**src/rtl/dmem_arbiter_pkg.sv**
```systemverilog
// Shared definitions for the data-memory arbiter: FSM state encoding, grant
// identifiers and the word-alignment helper used when latching addresses.
package dmem_arbiter_pkg;

    typedef enum logic [1:0] {
        IDLE     = 2'd0,
        BUSY_CPU = 2'd1,
        BUSY_DBG = 2'd2
    } arb_state_t;

    typedef enum logic {
        CPU = 1'b0,
        DBG = 1'b1
    } grant_t;

    localparam int STAT_WIDTH = 16;

    function automatic logic [31:0] word_align(input logic [31:0] addr);
        return {addr[31:2], 2'b00};
    endfunction

endpackage

```
**src/rtl/dmem_arbiter_sat_counter.sv**
```systemverilog
// Saturating up-counter with synchronous clear; clear takes priority over
// increment and the count sticks at all-ones.
module sat_counter #(
    parameter int WIDTH = 16
) (
    input  logic             clk,
    input  logic             rst,
    input  logic             clr,
    input  logic             inc,
    output logic [WIDTH-1:0] count
);

    always_ff @(posedge clk or posedge rst) begin
        if (rst) begin
            count <= '0;
        end else if (clr) begin
            count <= '0;
        end else if (inc && (count != '1)) begin
            count <= count + WIDTH'(1);
        end
    end

endmodule

```
**src/rtl/dmem_arbiter.sv**
```systemverilog
// Two-port data-memory arbiter: the CPU MEM stage and the debug/loader port
// share one memory port, round-robin on ties, one transaction at a time.
module dmem_arbiter
    import dmem_arbiter_pkg::*;
(
    input  logic        clk_i,
    input  logic        rst_i,

    input  logic        cpu_req_i,
    input  logic        cpu_we_i,
    input  logic [31:0] cpu_addr_i,
    input  logic [31:0] cpu_wdata_i,
    output logic [31:0] cpu_rdata_o,
    output logic        cpu_ack_o,
    output logic        cpu_stall_o,

    input  logic        dbg_req_i,
    input  logic        dbg_we_i,
    input  logic [31:0] dbg_addr_i,
    input  logic [31:0] dbg_wdata_i,
    output logic [31:0] dbg_rdata_o,
    output logic        dbg_ack_o,

    output logic        mem_req_o,
    output logic        mem_we_o,
    output logic [31:0] mem_addr_o,
    output logic [31:0] mem_wdata_o,
    input  logic [31:0] mem_rdata_i,
    input  logic        mem_ack_i,

    input  logic        stat_clr_i,
    output logic [15:0] stall_cnt_o
);

    arb_state_t  state_q, state_d;
    grant_t      last_grant;
    logic        grant_cpu, grant_dbg, done;
    logic        lat_we;
    logic [31:0] lat_addr;
    logic [31:0] lat_wdata;
    logic        cpu_ack_q, dbg_ack_q;
    logic [31:0] cpu_rdata_q, dbg_rdata_q;

    // Grants are suppressed while an ack is out so IDLE always lasts a cycle.
    always_comb begin
        state_d   = state_q;
        grant_cpu = 1'b0;
        grant_dbg = 1'b0;
        done      = 1'b0;
        case (state_q)
            IDLE: begin
                if (!(cpu_ack_q || dbg_ack_q)) begin
                    if (cpu_req_i && dbg_req_i) begin
                        grant_cpu = (last_grant == DBG);
                        grant_dbg = (last_grant == CPU);
                    end else begin
                        grant_cpu = cpu_req_i;
                        grant_dbg = dbg_req_i;
                    end
                end
                if (grant_cpu) begin
                    state_d = BUSY_CPU;
                end else if (grant_dbg) begin
                    state_d = BUSY_DBG;
                end
            end
            BUSY_CPU, BUSY_DBG: begin
                if (mem_ack_i) begin
                    done    = 1'b1;
                    state_d = IDLE;
                end
            end
            default: state_d = IDLE;
        endcase
    end

    always_ff @(posedge clk_i or posedge rst_i) begin
        if (rst_i) begin
            state_q    <= IDLE;
            last_grant <= DBG;
            lat_we     <= 1'b0;
            lat_addr   <= '0;
            lat_wdata  <= '0;
        end else begin
            state_q <= state_d;
            if (grant_cpu) begin
                last_grant <= CPU;
                lat_we     <= cpu_we_i;
                lat_addr   <= word_align(cpu_addr_i);
                lat_wdata  <= cpu_wdata_i;
            end else if (grant_dbg) begin
                last_grant <= DBG;
                lat_we     <= dbg_we_i;
                lat_addr   <= word_align(dbg_addr_i);
                lat_wdata  <= dbg_wdata_i;
            end
        end
    end

    // Completion goes back to whichever port owned the access, even if that
    // requester has already dropped its request.
    always_ff @(posedge clk_i or posedge rst_i) begin
        if (rst_i) begin
            cpu_ack_q   <= 1'b0;
            dbg_ack_q   <= 1'b0;
            cpu_rdata_q <= '0;
            dbg_rdata_q <= '0;
        end else begin
            cpu_ack_q <= done && (state_q == BUSY_CPU);
            dbg_ack_q <= done && (state_q == BUSY_DBG);
            if (done && !lat_we && (state_q == BUSY_CPU)) begin
                cpu_rdata_q <= mem_rdata_i;
            end
            if (done && !lat_we && (state_q == BUSY_DBG)) begin
                dbg_rdata_q <= mem_rdata_i;
            end
        end
    end

    assign mem_req_o   = (state_q != IDLE);
    assign mem_we_o    = lat_we;
    assign mem_addr_o  = lat_addr;
    assign mem_wdata_o = lat_wdata;

    assign cpu_ack_o   = cpu_ack_q;
    assign dbg_ack_o   = dbg_ack_q;
    assign cpu_rdata_o = cpu_rdata_q;
    assign dbg_rdata_o = dbg_rdata_q;
    assign cpu_stall_o = cpu_req_i & ~cpu_ack_q;

    sat_counter #(
        .WIDTH(STAT_WIDTH)
    ) u_stall_cnt (
        .clk   (clk_i),
        .rst   (rst_i),
        .clr   (stat_clr_i),
        .inc   (cpu_stall_o),
        .count (stall_cnt_o)
    );

endmodule

```
**config.mk**
```make
export PLATFORM = ihp-sg13g2
export DESIGN_NAME = dmem_arbiter
export DESIGN_NICKNAME = d
export VERILOG_FILES = /design/src/rtl/dmem_arbiter_pkg.sv /design/src/rtl/dmem_arbiter_sat_counter.sv /design/src/rtl/dmem_arbiter.sv
export SDC_FILE = /design/constraint.sdc
export NUM_CORES = 1
export LEC_CHECK = 0
export CORE_MARGIN = 24
export CORE_UTILIZATION = 40
export DETAILED_ROUTE_END_ITERATION = 6
export DONT_BUFFER_PORTS = 1
export GPL_ROUTABILITY_DRIVEN = 0
export PLACE_DENSITY_LB_ADDON = 0.25
export SKIP_LAST_GASP = 1
export SLEW_MARGIN = 10
export SYNTH_ARGS = -nofsm -noshare
export SYNTH_HDL_FRONTEND = slang
export SYNTH_HIERARCHICAL = 1
export SYNTH_SLANG_ARGS = --single-unit
```
**constraint.sdc**
```tcl
create_clock -name clk_i -period 4.9 [get_ports clk_i]
set_clock_uncertainty 0.2 [all_clocks]
set_input_delay 0.49 -clock clk_i [delete_from_list [all_inputs] [get_ports clk_i]]
set_output_delay 0.49 -clock clk_i [all_outputs]
set_load 0.005 [all_outputs]
```
==> results of run 1 <==
==> registers in the layout, summed over array words and instances, names as in the netlist <==
signal	cells
mem_we_o	1
u_stall_cnt/count	16
cpu_ack_o	1
state_q	2
cpu_rdata_o	32
dbg_rdata_o	32
mem_addr_o	30
mem_wdata_o	32
last_grant	1
dbg_ack_o	1
==> cells in the mapped netlist (2+ instances only) <==
master    number
nand3b_1      65
mux2_1        67
nand2_1        8
nor2b_1        5
nor2_1        11
and2_1         2
nor3_2         2
and3_1         3
nand2b_1       3
and4_1         3
nand3_1        6
dfrbpq_1     148
buf_1         25
a22oi_1       63
o21ai_1       66
buf_2         24
nor3_1        16
a21oi_1       16
nand4_1        5
nor4_2         2
inv_1         72
==> worst max-delay path by stage <==
| stage | depth (start not counted) | endpoint | slack, ns |
|---|---|---|---|
| floorplan | 1 | cpu_ack_o | 1.75 |
| global placement | 10 | mem_wdata_o[13] | 2.60 |
| detailed placement | 10 | mem_wdata_o[14] | 2.51 |
| CTS | 10 | mem_wdata_o[18] | 2.78 |
| global route | 10 | mem_wdata_o[6] | 2.60 |
| finish | 10 | mem_wdata_o[18] | 2.78 |
==> per-stage QoR <==
step	area, um^2	hold slack, ns	instances	setup WS (ns)
2_1_floorplan	12210	0.06188	617	1.746
3_3_place_gp	12300	0.07427	636	2.598
3_5_place_dp	12300	0.08602	636	2.510
4_1_cts	13890	0.01819	698	2.785
5_1_grt	13900	0.007681	700	2.597
6_report	13900	0.03212	700	2.784
==> power by group through the flow <==
| stage | clock network, uW | logic, uW | registers [uW] |
|---|---|---|---|
| 3_3_place_gp | 0 | 662 | 2700 |
| 4_1_cts | 1420 | 693 | 2690 |
| 6_report | 1400 | 692 | 2670 |
| 3_5_place_dp | 0 | 693 | 2690 |
| 2_1_floorplan | 0 | 566 | 2520 |
| 5_1_grt | 1480 | 777 | 2720 |
==> cell families after synthesis <==
kind of cell / Yosys count / synth area share
buffers and inverters: 121 / 0.06486
other: 1 / 0.0005950
DFF: 148 / 0.5944
AOI/OAI and AO/OA: 146 / 0.1182
and+or+nand+nor: 133 / 0.1223
muxes: 67 / 0.09966
==> metal layers <==
layer,part of all wire,up-vias,GRT usage
Metal5,0,-,0
Metal3,0.51,84,0.1451
Metal2,0.48,2395,0.1773
Metal4,0.011,0,0
Metal1,-,2456,-
==> timing repair <==
item,4_1_cts,5_1_grt
hold buffers,1,0
endpoints found under the hold margin,12,0
resized for setup,0,0
==> final cells by class <==
cell class	instances	area, um^2
fillers	1646	15740
flip-flops and latches	148	7250
multi-input cells	346	4151
clock buffers	49	1504
repair buffers	71	524.4
inverters	72	391.9
clock inverters	12	65.32
tie cells	2	14.52
==> summary.md, run 1 <==
| Metric | Value |
|---|---|
| Pint | about 3600 uW |
| Synthesis Warnings | 4 |
| WS Path Type | reg -> reg |
| Port Buf Inserts | 0 |
| Initial Util | 0.4116 |
| Die X | 222.6 um |
| Leading area contributor after synthesis | dfrbpq_1 |
| Main synth FF type | dfrbpq_1 |
| Clk buf depth | 3 |
| Clock root cell | buf_8 |
| Hold Fails Final Rpt | 0 |
| Area contributors post-synth | dfrbpq_1, mux2_1, nand3b_1, a22oi_1, o21ai_1 |
| Clock slew at reported path FFs | 0.03 ns |
| Clock Power Share | 0.295 |
| Max incr delay on CP | 0.21 ns |
| DRT iter0 DRCs | 215 |
| Via count | 4935 |
| Tap Cells | 0 |
| FF-to-FF setup slack | 2.78 ns |
| Reg2reg start | last_grant |
| Number of global-route vias before repair | 5140 |
| Crit path arrival time | 2.15 ns |
| DP Wirelength | roughly 24 mm |
| Net Sw Power | roughly 1100 uW |
| Cts bufs inserted | 49 |
| Commonest non-fill, non-tap cell in the layout | dfrbpq_1 |
| Max Cap Viol | 0 |
| TritonCTS sink count | 148 |
| Vias per inst | 7.050 |
| Ant diodes | 0 |
| Status | finished, violations left |
| DRT antenna net count | 0 |
| CP Cell Sequence | nand2_1 > buf_1 > buf_1 > buf_1 > buf_1 > buf_1 > buf_1 > nand3b_1 > o21ai_1 > a22oi_1 |
| Power, Total | 4767 uW |
| Hold Path Origin | mem_ack_i |
| Most frequent CP cell | buf_1 |
| Leak | between 1 and 1.5 uW |
| Pins Over Slew Limit | 0 |
| Area fraction of the dominant cell type after synthesis | 0.5944 |
| NumNets Final | 858 |
| Tcrit/Tclk final | 0.4319 |
| Critical path capture point type | register |
| Count of different cell masters after synthesis | 25 |
| Number of placement rows | 45 |
| Metal3 WL post-DR | about 16 mm |
| Metal2 wire length | 14.50 mm |
| First-pass GRT wire length | 42.98 mm |
| Routed wire length | 30.43 mm |
| Min Tclk post-route | 2.116 ns |
| Antenna violations before repair | 0 |
| Worst setup SP type | register |
| DRC | 0 |
| Reg2reg end | mem_wdata_o[18] |
| CTS tree | done |
| CP required | roughly 5 ns |
| Synthesized instance count | around 600 |
| Fmax | 472.5 MHz |
| Final core utilization | 0.4691 |
| Pre-Repair DR Iteration Count | 4 |
| H-Tree Level Count | 5 |
| Violated checks | max-fanout violations |
| Post-Route Setup TNS | 0 ns |
| Worst Setup SP | last_grant |
| Skew-Pair Late Insertion Delay | 0.37 ns |
| Synth Register Bits | approximately 150 |
| RSZ-0062 raised after global routing | false |
| Crit-path slowest cell | nand2_1 |
| Sequential area share after synthesis | 0.5944 |
| Hold EP | cpu_ack_o |
| Reg2reg path depth | 10 |
| Critical path's top delay family | buffers and inverters |
| Wirelength per Cell | approximately 43 um |
| Routed length on Metal4 | 342 um |
| Syn Area/Cell | around 20 um^2 |
| Grt total ovfl | 0 |
| # IOs | between 300 and 400 |
| Switching fraction of total power | 0.2352 |
| GRT Total Usage | 0.07993 |
| Max FO, Critical Path | 8 |
| Min-Delay Path Class | in -> reg |
| Finish-stage setup viols | 0 |
| Logic pwr share | 0.145 |
| Largest net degree at the start of global routing | 69 |
| Max-fanout violation count | 1 |
| P per Cell Area | 342.9 nW/um^2 |
| Netlist Area Pre-Place | 12200 um^2 |
| Die Y | about 220 um |
| Postcts setup bufs | 0 |
| Slew @ Worst Pin | 0.3481 ns |
| Seq pwr share | 0.560 |
| Commonest non-fill, non-tap cells in the layout | dfrbpq_1, inv_1, buf_1, mux2_1, o21ai_1 |
| Peak supply drop | 2.025 mV |
| DIE AREA | between 40000 and 50000 um^2 |
| Area grow syn2layout | 13.95% |
| Worst hold path depth | 1 |
| Core box area | between 20000 and 30000 um^2 |
| Share of post-route cells with drive strength above 1 | 0.07714 |
| Worst Path Buf+Inv | 6 |
| Slew headroom | 0.8612 |
Note: power is estimated with default switching activity, not from simulation.
==> run 2, diff against run 1 <==
Clock period 4.9 ns to 1.75 ns, I/O delays scaled along.
==> run 2 against run 1 <==
Effect of this change:
- the run ends with negative hold slack, max-fanout violations unresolved
- maximum frequency is 24% higher
- global-route usage rose by 1.2 points
- combinational power grew to 3.9 times the previous value
- worst setup slack worse by 2.7 ns
- critical path type unchanged
- critical endpoint is now mem_addr_o[27]
- largest power group unchanged
==> summary.md, run 2 (synthesis results as in run 1) <==
| Metric | Value |
|---|---|
| Commonest non-fill, non-tap cells in the layout | dlygate4sd3_1, dfrbpq_1, inv_1, mux2_1, o21ai_1 |
| # IOs | 317 (unchanged) |
| Clk buf depth | 3 (unchanged) |
| Area grow syn2layout | 38.62% |
| Worst hold slack | -0.1085 ns (-0.1406 ns) |
| Routed wire length | 35.59 mm (+17%) |
| Crit-path slowest cell | dlygate4sd3_1 |
| Fmax | 584.0 MHz (+24%) |
| Routed length on Metal4 | 1.255 mm (+270%) |
| Critical path capture point type | register |
| DP Wirelength | 24.86 mm (+2.4%) |
| Crit path arrival time | 1.74 ns (-0.41 ns) |
| Clock slew at reported path FFs | 0.03 ns (about the same) |
| Largest net degree at the start of global routing | 69 (unchanged) |
| DRC | 0 (unchanged) |
| DRT iter0 DRCs | 404 (+88%) |
| Commonest non-fill, non-tap cell in the layout | dlygate4sd3_1 |
| Peak supply drop | 9.715 mV (+380%) |
| Worst setup SP type | register |
| Hold Fails Final Rpt | 1 (+1) |
| TritonCTS sink count | 148 (unchanged) |
| Max FO, Critical Path | 8 (unchanged) |
| H-Tree Level Count | 5 (unchanged) |
| Status | finished, violations left |
| Grt total ovfl | 0 (unchanged) |
| Seq. cell area | 7250 um^2 (unchanged) |
| First-pass GRT wire length | 49.96 mm (+16%) |
| Design Area, Final | 16910 um^2 (+22%) |
| Die Y | 222.6 um (unchanged) |
| GRT Metal3 Usage | 0.1486 (+0.003437) |
| Via count | 5923 (+20%) |
| Slew headroom | 0.8610 (about the same) |
| DRT antenna net count | 0 (unchanged) |
| Antenna violations before repair | 0 (unchanged) |
| Clock root cell | buf_8 |
| Metal4 usage | 0.003678 (+0.003678) |
| Initial Util | 0.4116 (unchanged) |
| P per Cell Area | 837.4 nW/um^2 (+140%) |
| GR Util Metal2 | 0.2243 (+0.04700) |
| Vias per inst | 6.685 (-5.2%) |
| Cts bufs inserted | 49 (unchanged) |
| Slew @ Worst Pin | 0.3486 ns (+0.0005095 ns) |
| Tcrit/Tclk final | 0.9785 (+0.5466) |
| CP required | 1.78 ns (-3.16 ns) |
| Die X | 222.6 um (unchanged) |
| Multi-input gate area | 4159 um^2 (+0.17%) |
| Pins Over Slew Limit | 0 (unchanged) |
| Port Buf Inserts | 0 (unchanged) |
| Ant diodes | 0 (unchanged) |
| Dpl cell area | 12620 um^2 (+2.6%) |
| Violated checks | negative hold slack, max-fanout violations |
| Fillers | 1401 (-15%) |
| Metal3 WL post-DR | 16.41 mm (+5.2%) |
| WS Path Type | reg -> reg |
| Finish-stage setup viols | 0 (unchanged) |
| Min-Delay Path Class | in -> reg |
| Wirelength per Cell | 40.16 um (-7.6%) |
| Number of global-route vias before repair | 5938 (+16%) |
| Metal2 wire length | 17.92 mm (+24%) |
| Skew-Pair Late Insertion Delay | 0.36 ns (about the same) |
| Busiest grt layer | Metal2 |
| GRT Total Usage | 0.09206 (+0.01213) |
| Tap Cells | 0 (unchanged) |
| Core box area | 29640 um^2 (unchanged) |
| Share of post-route cells with drive strength above 1 | 0.1005 (+0.02331) |
| Max Cap Viol | 0 (unchanged) |
| Number of placement rows | 45 (unchanged) |
| DIE AREA | 49570 um^2 (unchanged) |
| Max-fanout violation count | 1 (unchanged) |
| CP Cell Sequence | nand2b_1 > nand2_1 > buf_8 > buf_4 > buf_1 > o21ai_1 > dlygate4sd3_1 > a22oi_1 |
| Max incr delay on CP | 0.41 ns (+0.20 ns) |
| CTS tree | done |
| Pre-Repair DR Iteration Count | 4 (unchanged) |
| NumNets Final | 1044 (+22%) |
| Leak | 0.9725 uW (-10%) |
| Min Tclk post-route | 1.712 ns (-0.4041 ns) |
run 2: cell types whose count changed in the layout (fill, tap and decap cells not counted), moves of 5 or more:
cell	change
buf_1	-9
dlygate4sd3_1	+162
buf_2	+19
buf_4	+8
buf_8	+5
run 2: final timing paths:
kind | endpoint | depth (start not counted) | start | slack (ns)
worst max-delay path | mem_addr_o[27] | 8 | last_grant | 0.04
worst min-delay path | mem_wdata_o[13] | 3 | cpu_req_i | -0.11
worst max register to register | mem_addr_o[27] | 8 | last_grant | 0.04
worst min register to register | state_q[0] | 1 | state_q[1] | 0.09
max in group asynchronous | cpu_rdata_o[24] | 5 | rst_i | 0.59
min in group asynchronous | dbg_rdata_o[15] | 2 | rst_i | 0.25
run 2: critical path: cells and delay by family, from the launching register on:
kind / cells / cell delay, ns
buf+inv: 4 / 0.75
simple gates: 2 / 0.24
flops: 1 / 0.22
compound gates: 2 / 0.18
run 2: per-stage QoR:
| stage | power (uW) | setup slack [ns] | instances | util | TNS, ns |
|---|---|---|---|---|---|
| after floorplan | 8607 | 0.01306 | 617 | - | 0 |
| after global placement | 9602 | 0.1674 | 656 | 0.4257 | 0 |
| after detailed placement | 9704 | 0.1671 | 656 | 0.4257 | 0 |
| after CTS | 14040 | 0.02693 | 861 | 0.5579 | 0 |
| after global routing | 14760 | -0.02159 | 886 | 0.5706 | -0.02294 |
| final | 14160 | 0.03766 | 886 | 0.5706 | 0 |
run 2: final cells by class:
| cell class | instances | share of cell area |
|---|---|---|
| clock buffers | 49 | 0.08894 |
| clock inverters | 12 | 0.003862 |
| inverters | 72 | 0.02328 |
| multi-input cells | 346 | 0.2459 |
| flip-flops and latches | 148 | 0.4287 |
| tie cells | 2 | 0.0008583 |
| repair buffers | 257 | 0.2085 |
run 2: power by group:
group,internal (uW),switching (uW)
registers,6570,942
logic,1460,1240
clock network,2730,1210
total,10800,3400
run 2: timing repair:
action                                  4_1_cts  5_1_grt
setup buffers                                 0        2
hold buffers                                144       20
endpoints found under the hold margin       170       30
endpoints found under the setup margin        0       35
gates resized for setup                       0        8
run 2: metal layers:
| layer | part of all wire | up-vias |
|---|---|---|
| Metal1 | - | 2824 |
| Metal2 | 0.50 | 2896 |
| Metal3 | 0.46 | 201 |
| Metal4 | 0.035 | 2 |
| Metal5 | 0.00011 | - |
==> run 3, diff against run 2 <==
Settings changed: CORE_UTILIZATION 40 to 45.
Clock period 1.75 ns to 1.7 ns, I/O delays scaled along.
==> run 3 against run 2 <==
Effect of this change:
- the flow still finishes with violations (negative hold slack, max-fanout violations)
- die area decreased by 8.8%
- final area increased by 2.0%
- clock power increased by 3%
- highest routed layer is now Metal4
==> summary.md, run 3 (synthesis results as in run 1) <==
| Metric | Value |
|---|---|
| Status | finished, violations left |
| Violated checks | negative hold slack, max-fanout violations |
| Wirelength per Cell | 40.19 um (about the same) |
| Commonest non-fill, non-tap cell in the layout | dlygate4sd3_1 |
| DIE AREA | 45220 um^2 (-8.8%) |
| Via count | 6217 (+5.0%) |
| Grt total ovfl | 0 (unchanged) |
| Max FO, Critical Path | 7 (-1) |
| Pre-Repair DR Iteration Count | 5 (+1) |
| Clock slew at reported path FFs | 0.03 ns (about the same) |
| First-pass GRT wire length | 48.97 mm (-2.0%) |
| Number of placement rows | 42 (-6.7%) |
| DP Wirelength | 24.19 mm (-2.7%) |
| Area grow syn2layout | 41.42% |
| Max incr delay on CP | 0.43 ns (+0.02 ns) |
| CP Cell Sequence | nand2_2 > buf_2 > buf_1 > nand3b_1 > dlygate4sd3_1 > o21ai_1 > a22oi_1 |
| CP required | 1.74 ns (-0.04 ns) |
| Antenna violations before repair | 0 (unchanged) |
| Port Buf Inserts | 0 (unchanged) |
| Worst path depth | 7 (-1) |
| Cts bufs inserted | 49 (unchanged) |
| Post-Route Setup TNS | 0 ns (unchanged) |
| Multi-input gate area | 4162 um^2 (about the same) |
| # IOs | 317 (unchanged) |
| Tcrit/Tclk final | 0.9868 (+0.008283) |
| Min-Delay Path Class | in -> reg |
| Ant diodes | 0 (unchanged) |
| Clk buf depth | 3 (unchanged) |
| Routed wire length | 36.69 mm (+3.1%) |
| Hold EP | last_grant |
| Die Y | 212.7 um (-4.5%) |
| Max-fanout violation count | 1 (unchanged) |
| Largest net degree at the start of global routing | 69 (unchanged) |
| Core box area | 26140 um^2 (-12%) |
| Pins Over Slew Limit | 0 (unchanged) |
| Fillers | 1072 (-23%) |
| NumNets Final | 1071 (+2.6%) |
| DRT antenna net count | 0 (unchanged) |
| Share of post-route cells with drive strength above 1 | 0.08981 (-0.01064) |
| PnR worst setup slack | 0.02250 ns (-0.01516 ns) |
| Worst setup SP type | register |
| Crit path arrival time | 1.71 ns (-0.03 ns) |
| Initial Util | 0.4667 (+0.05512) |
| Max Cap Viol | 0 (unchanged) |
| Peak supply drop | 10.63 mV (+9.4%) |
| Commonest non-fill, non-tap cells in the layout | dlygate4sd3_1, dfrbpq_1, inv_1, buf_1, mux2_1 |
| Worst hold slack | -0.2598 ns (-0.1513 ns) |
| Tap Cells | 0 (unchanged) |
| Dpl ws | 0.1111 ns (-0.05596 ns) |
| Number of global-route vias before repair | 5913 (-0.42%) |
| Leak | 0.7446 uW (-23%) |
| Clock root cell | buf_8 |
| DRT iter0 DRCs | 508 (+26%) |
| Worst Path Buf+Inv | 3 (-1) |
| GRT Total Usage | 0.09865 (+0.006593) |
| FF-to-FF setup slack | 0.02 ns (-0.02 ns) |
| Die X | 212.7 um (-4.5%) |
| DRC | 0 (unchanged) |
| Reg2reg end | mem_addr_o[26] |
| Slew headroom | 0.8717 (+0.01070) |
| WS Path Type | reg -> reg |
| Finish-stage setup viols | 0 (unchanged) |
| Hold Fails Final Rpt | 23 (+22) |
| Seq. cell area | 7250 um^2 (unchanged) |
| H-Tree Level Count | 5 (unchanged) |
| Critical path capture point type | register |
| Critical path's top delay family | buffers and inverters |
| Vias per inst | 6.809 (+1.9%) |
| Worst hold path depth | 2 (-1) |
| Min Tclk post-route | 1.678 ns (-0.03484 ns) |
| CTS tree | done |
| Fmax | 596.1 MHz (+2.1%) |
| P per Cell Area | 839.0 nW/um^2 (+0.18%) |
| Reg2reg start | last_grant |
| Reg2reg path depth | 7 (-1) |
| Skew-Pair Late Insertion Delay | 0.37 ns (about the same) |
| Slew @ Worst Pin | 0.3217 ns (-0.02682 ns) |
| TritonCTS sink count | 148 (unchanged) |
| Hold Path Origin | cpu_req_i |
| Crit-path slowest cell | dlygate4sd3_1 |
## run 3: power breakdown
group / internal, uW / switching [uW]
Sequential: 6770 / 958
Clock: 2810 / 1240
Combinational: 1410 / 1290
Total: 11000 / 3480
## run 3: layout make-up
class,instances,share of cell area
flip-flops and latches,148,0.4202
multi-input cells,346,0.2412
repair buffers,284,0.2237
clock buffers,49,0.08718
inverters,72,0.02303
clock inverters,12,0.003786
tie cells,2,0.0008413
## run 3: worst max-delay path by stage
stage | start | end | slack [ns]
5_1_grt | last_grant | mem_wdata_o[26] | -0.03
4_1_cts | dbg_req_i | mem_wdata_o[29] | 0.02
3_5_place_dp | state_q[1] | dbg_rdata_o[11] | 0.11
3_3_place_gp | cpu_req_i | u_stall_cnt/count[14] | 0.21
6_report | last_grant | mem_addr_o[26] | 0.02
2_1_floorplan | cpu_req_i | u_stall_cnt/count[9] | 0.004
## run 3: stage by stage
step	util	area, um^2	cells	power [uW]
after detailed placement	0.4832	12630	661	9915
final	0.6601	17250	913	14480
after global placement	0.4829	12620	660	9794
after floorplan	-	12220	617	8852
after global routing	0.6601	17250	913	15050
after CTS	0.6345	16580	868	14270
## run 3: what timing repair did
action                     in CTS  in global routing
setup buffers                   0                  6
hold buffers                  146                 36
resized for setup               0                  5
setup endpoints to repair       0                 19
hold endpoints to repair      177                 39
## run 3: layer usage
| metal | share of wire | track usage | routed length (um) |
|---|---|---|---|
| Metal2 | 0.49 | 0.2391 | 17860 |
| Metal3 | 0.45 | 0.1603 | 16460 |
| Metal4 | 0.065 | 0.003888 | 2368 |
| Metal5 | 0 | 0 | 0 |
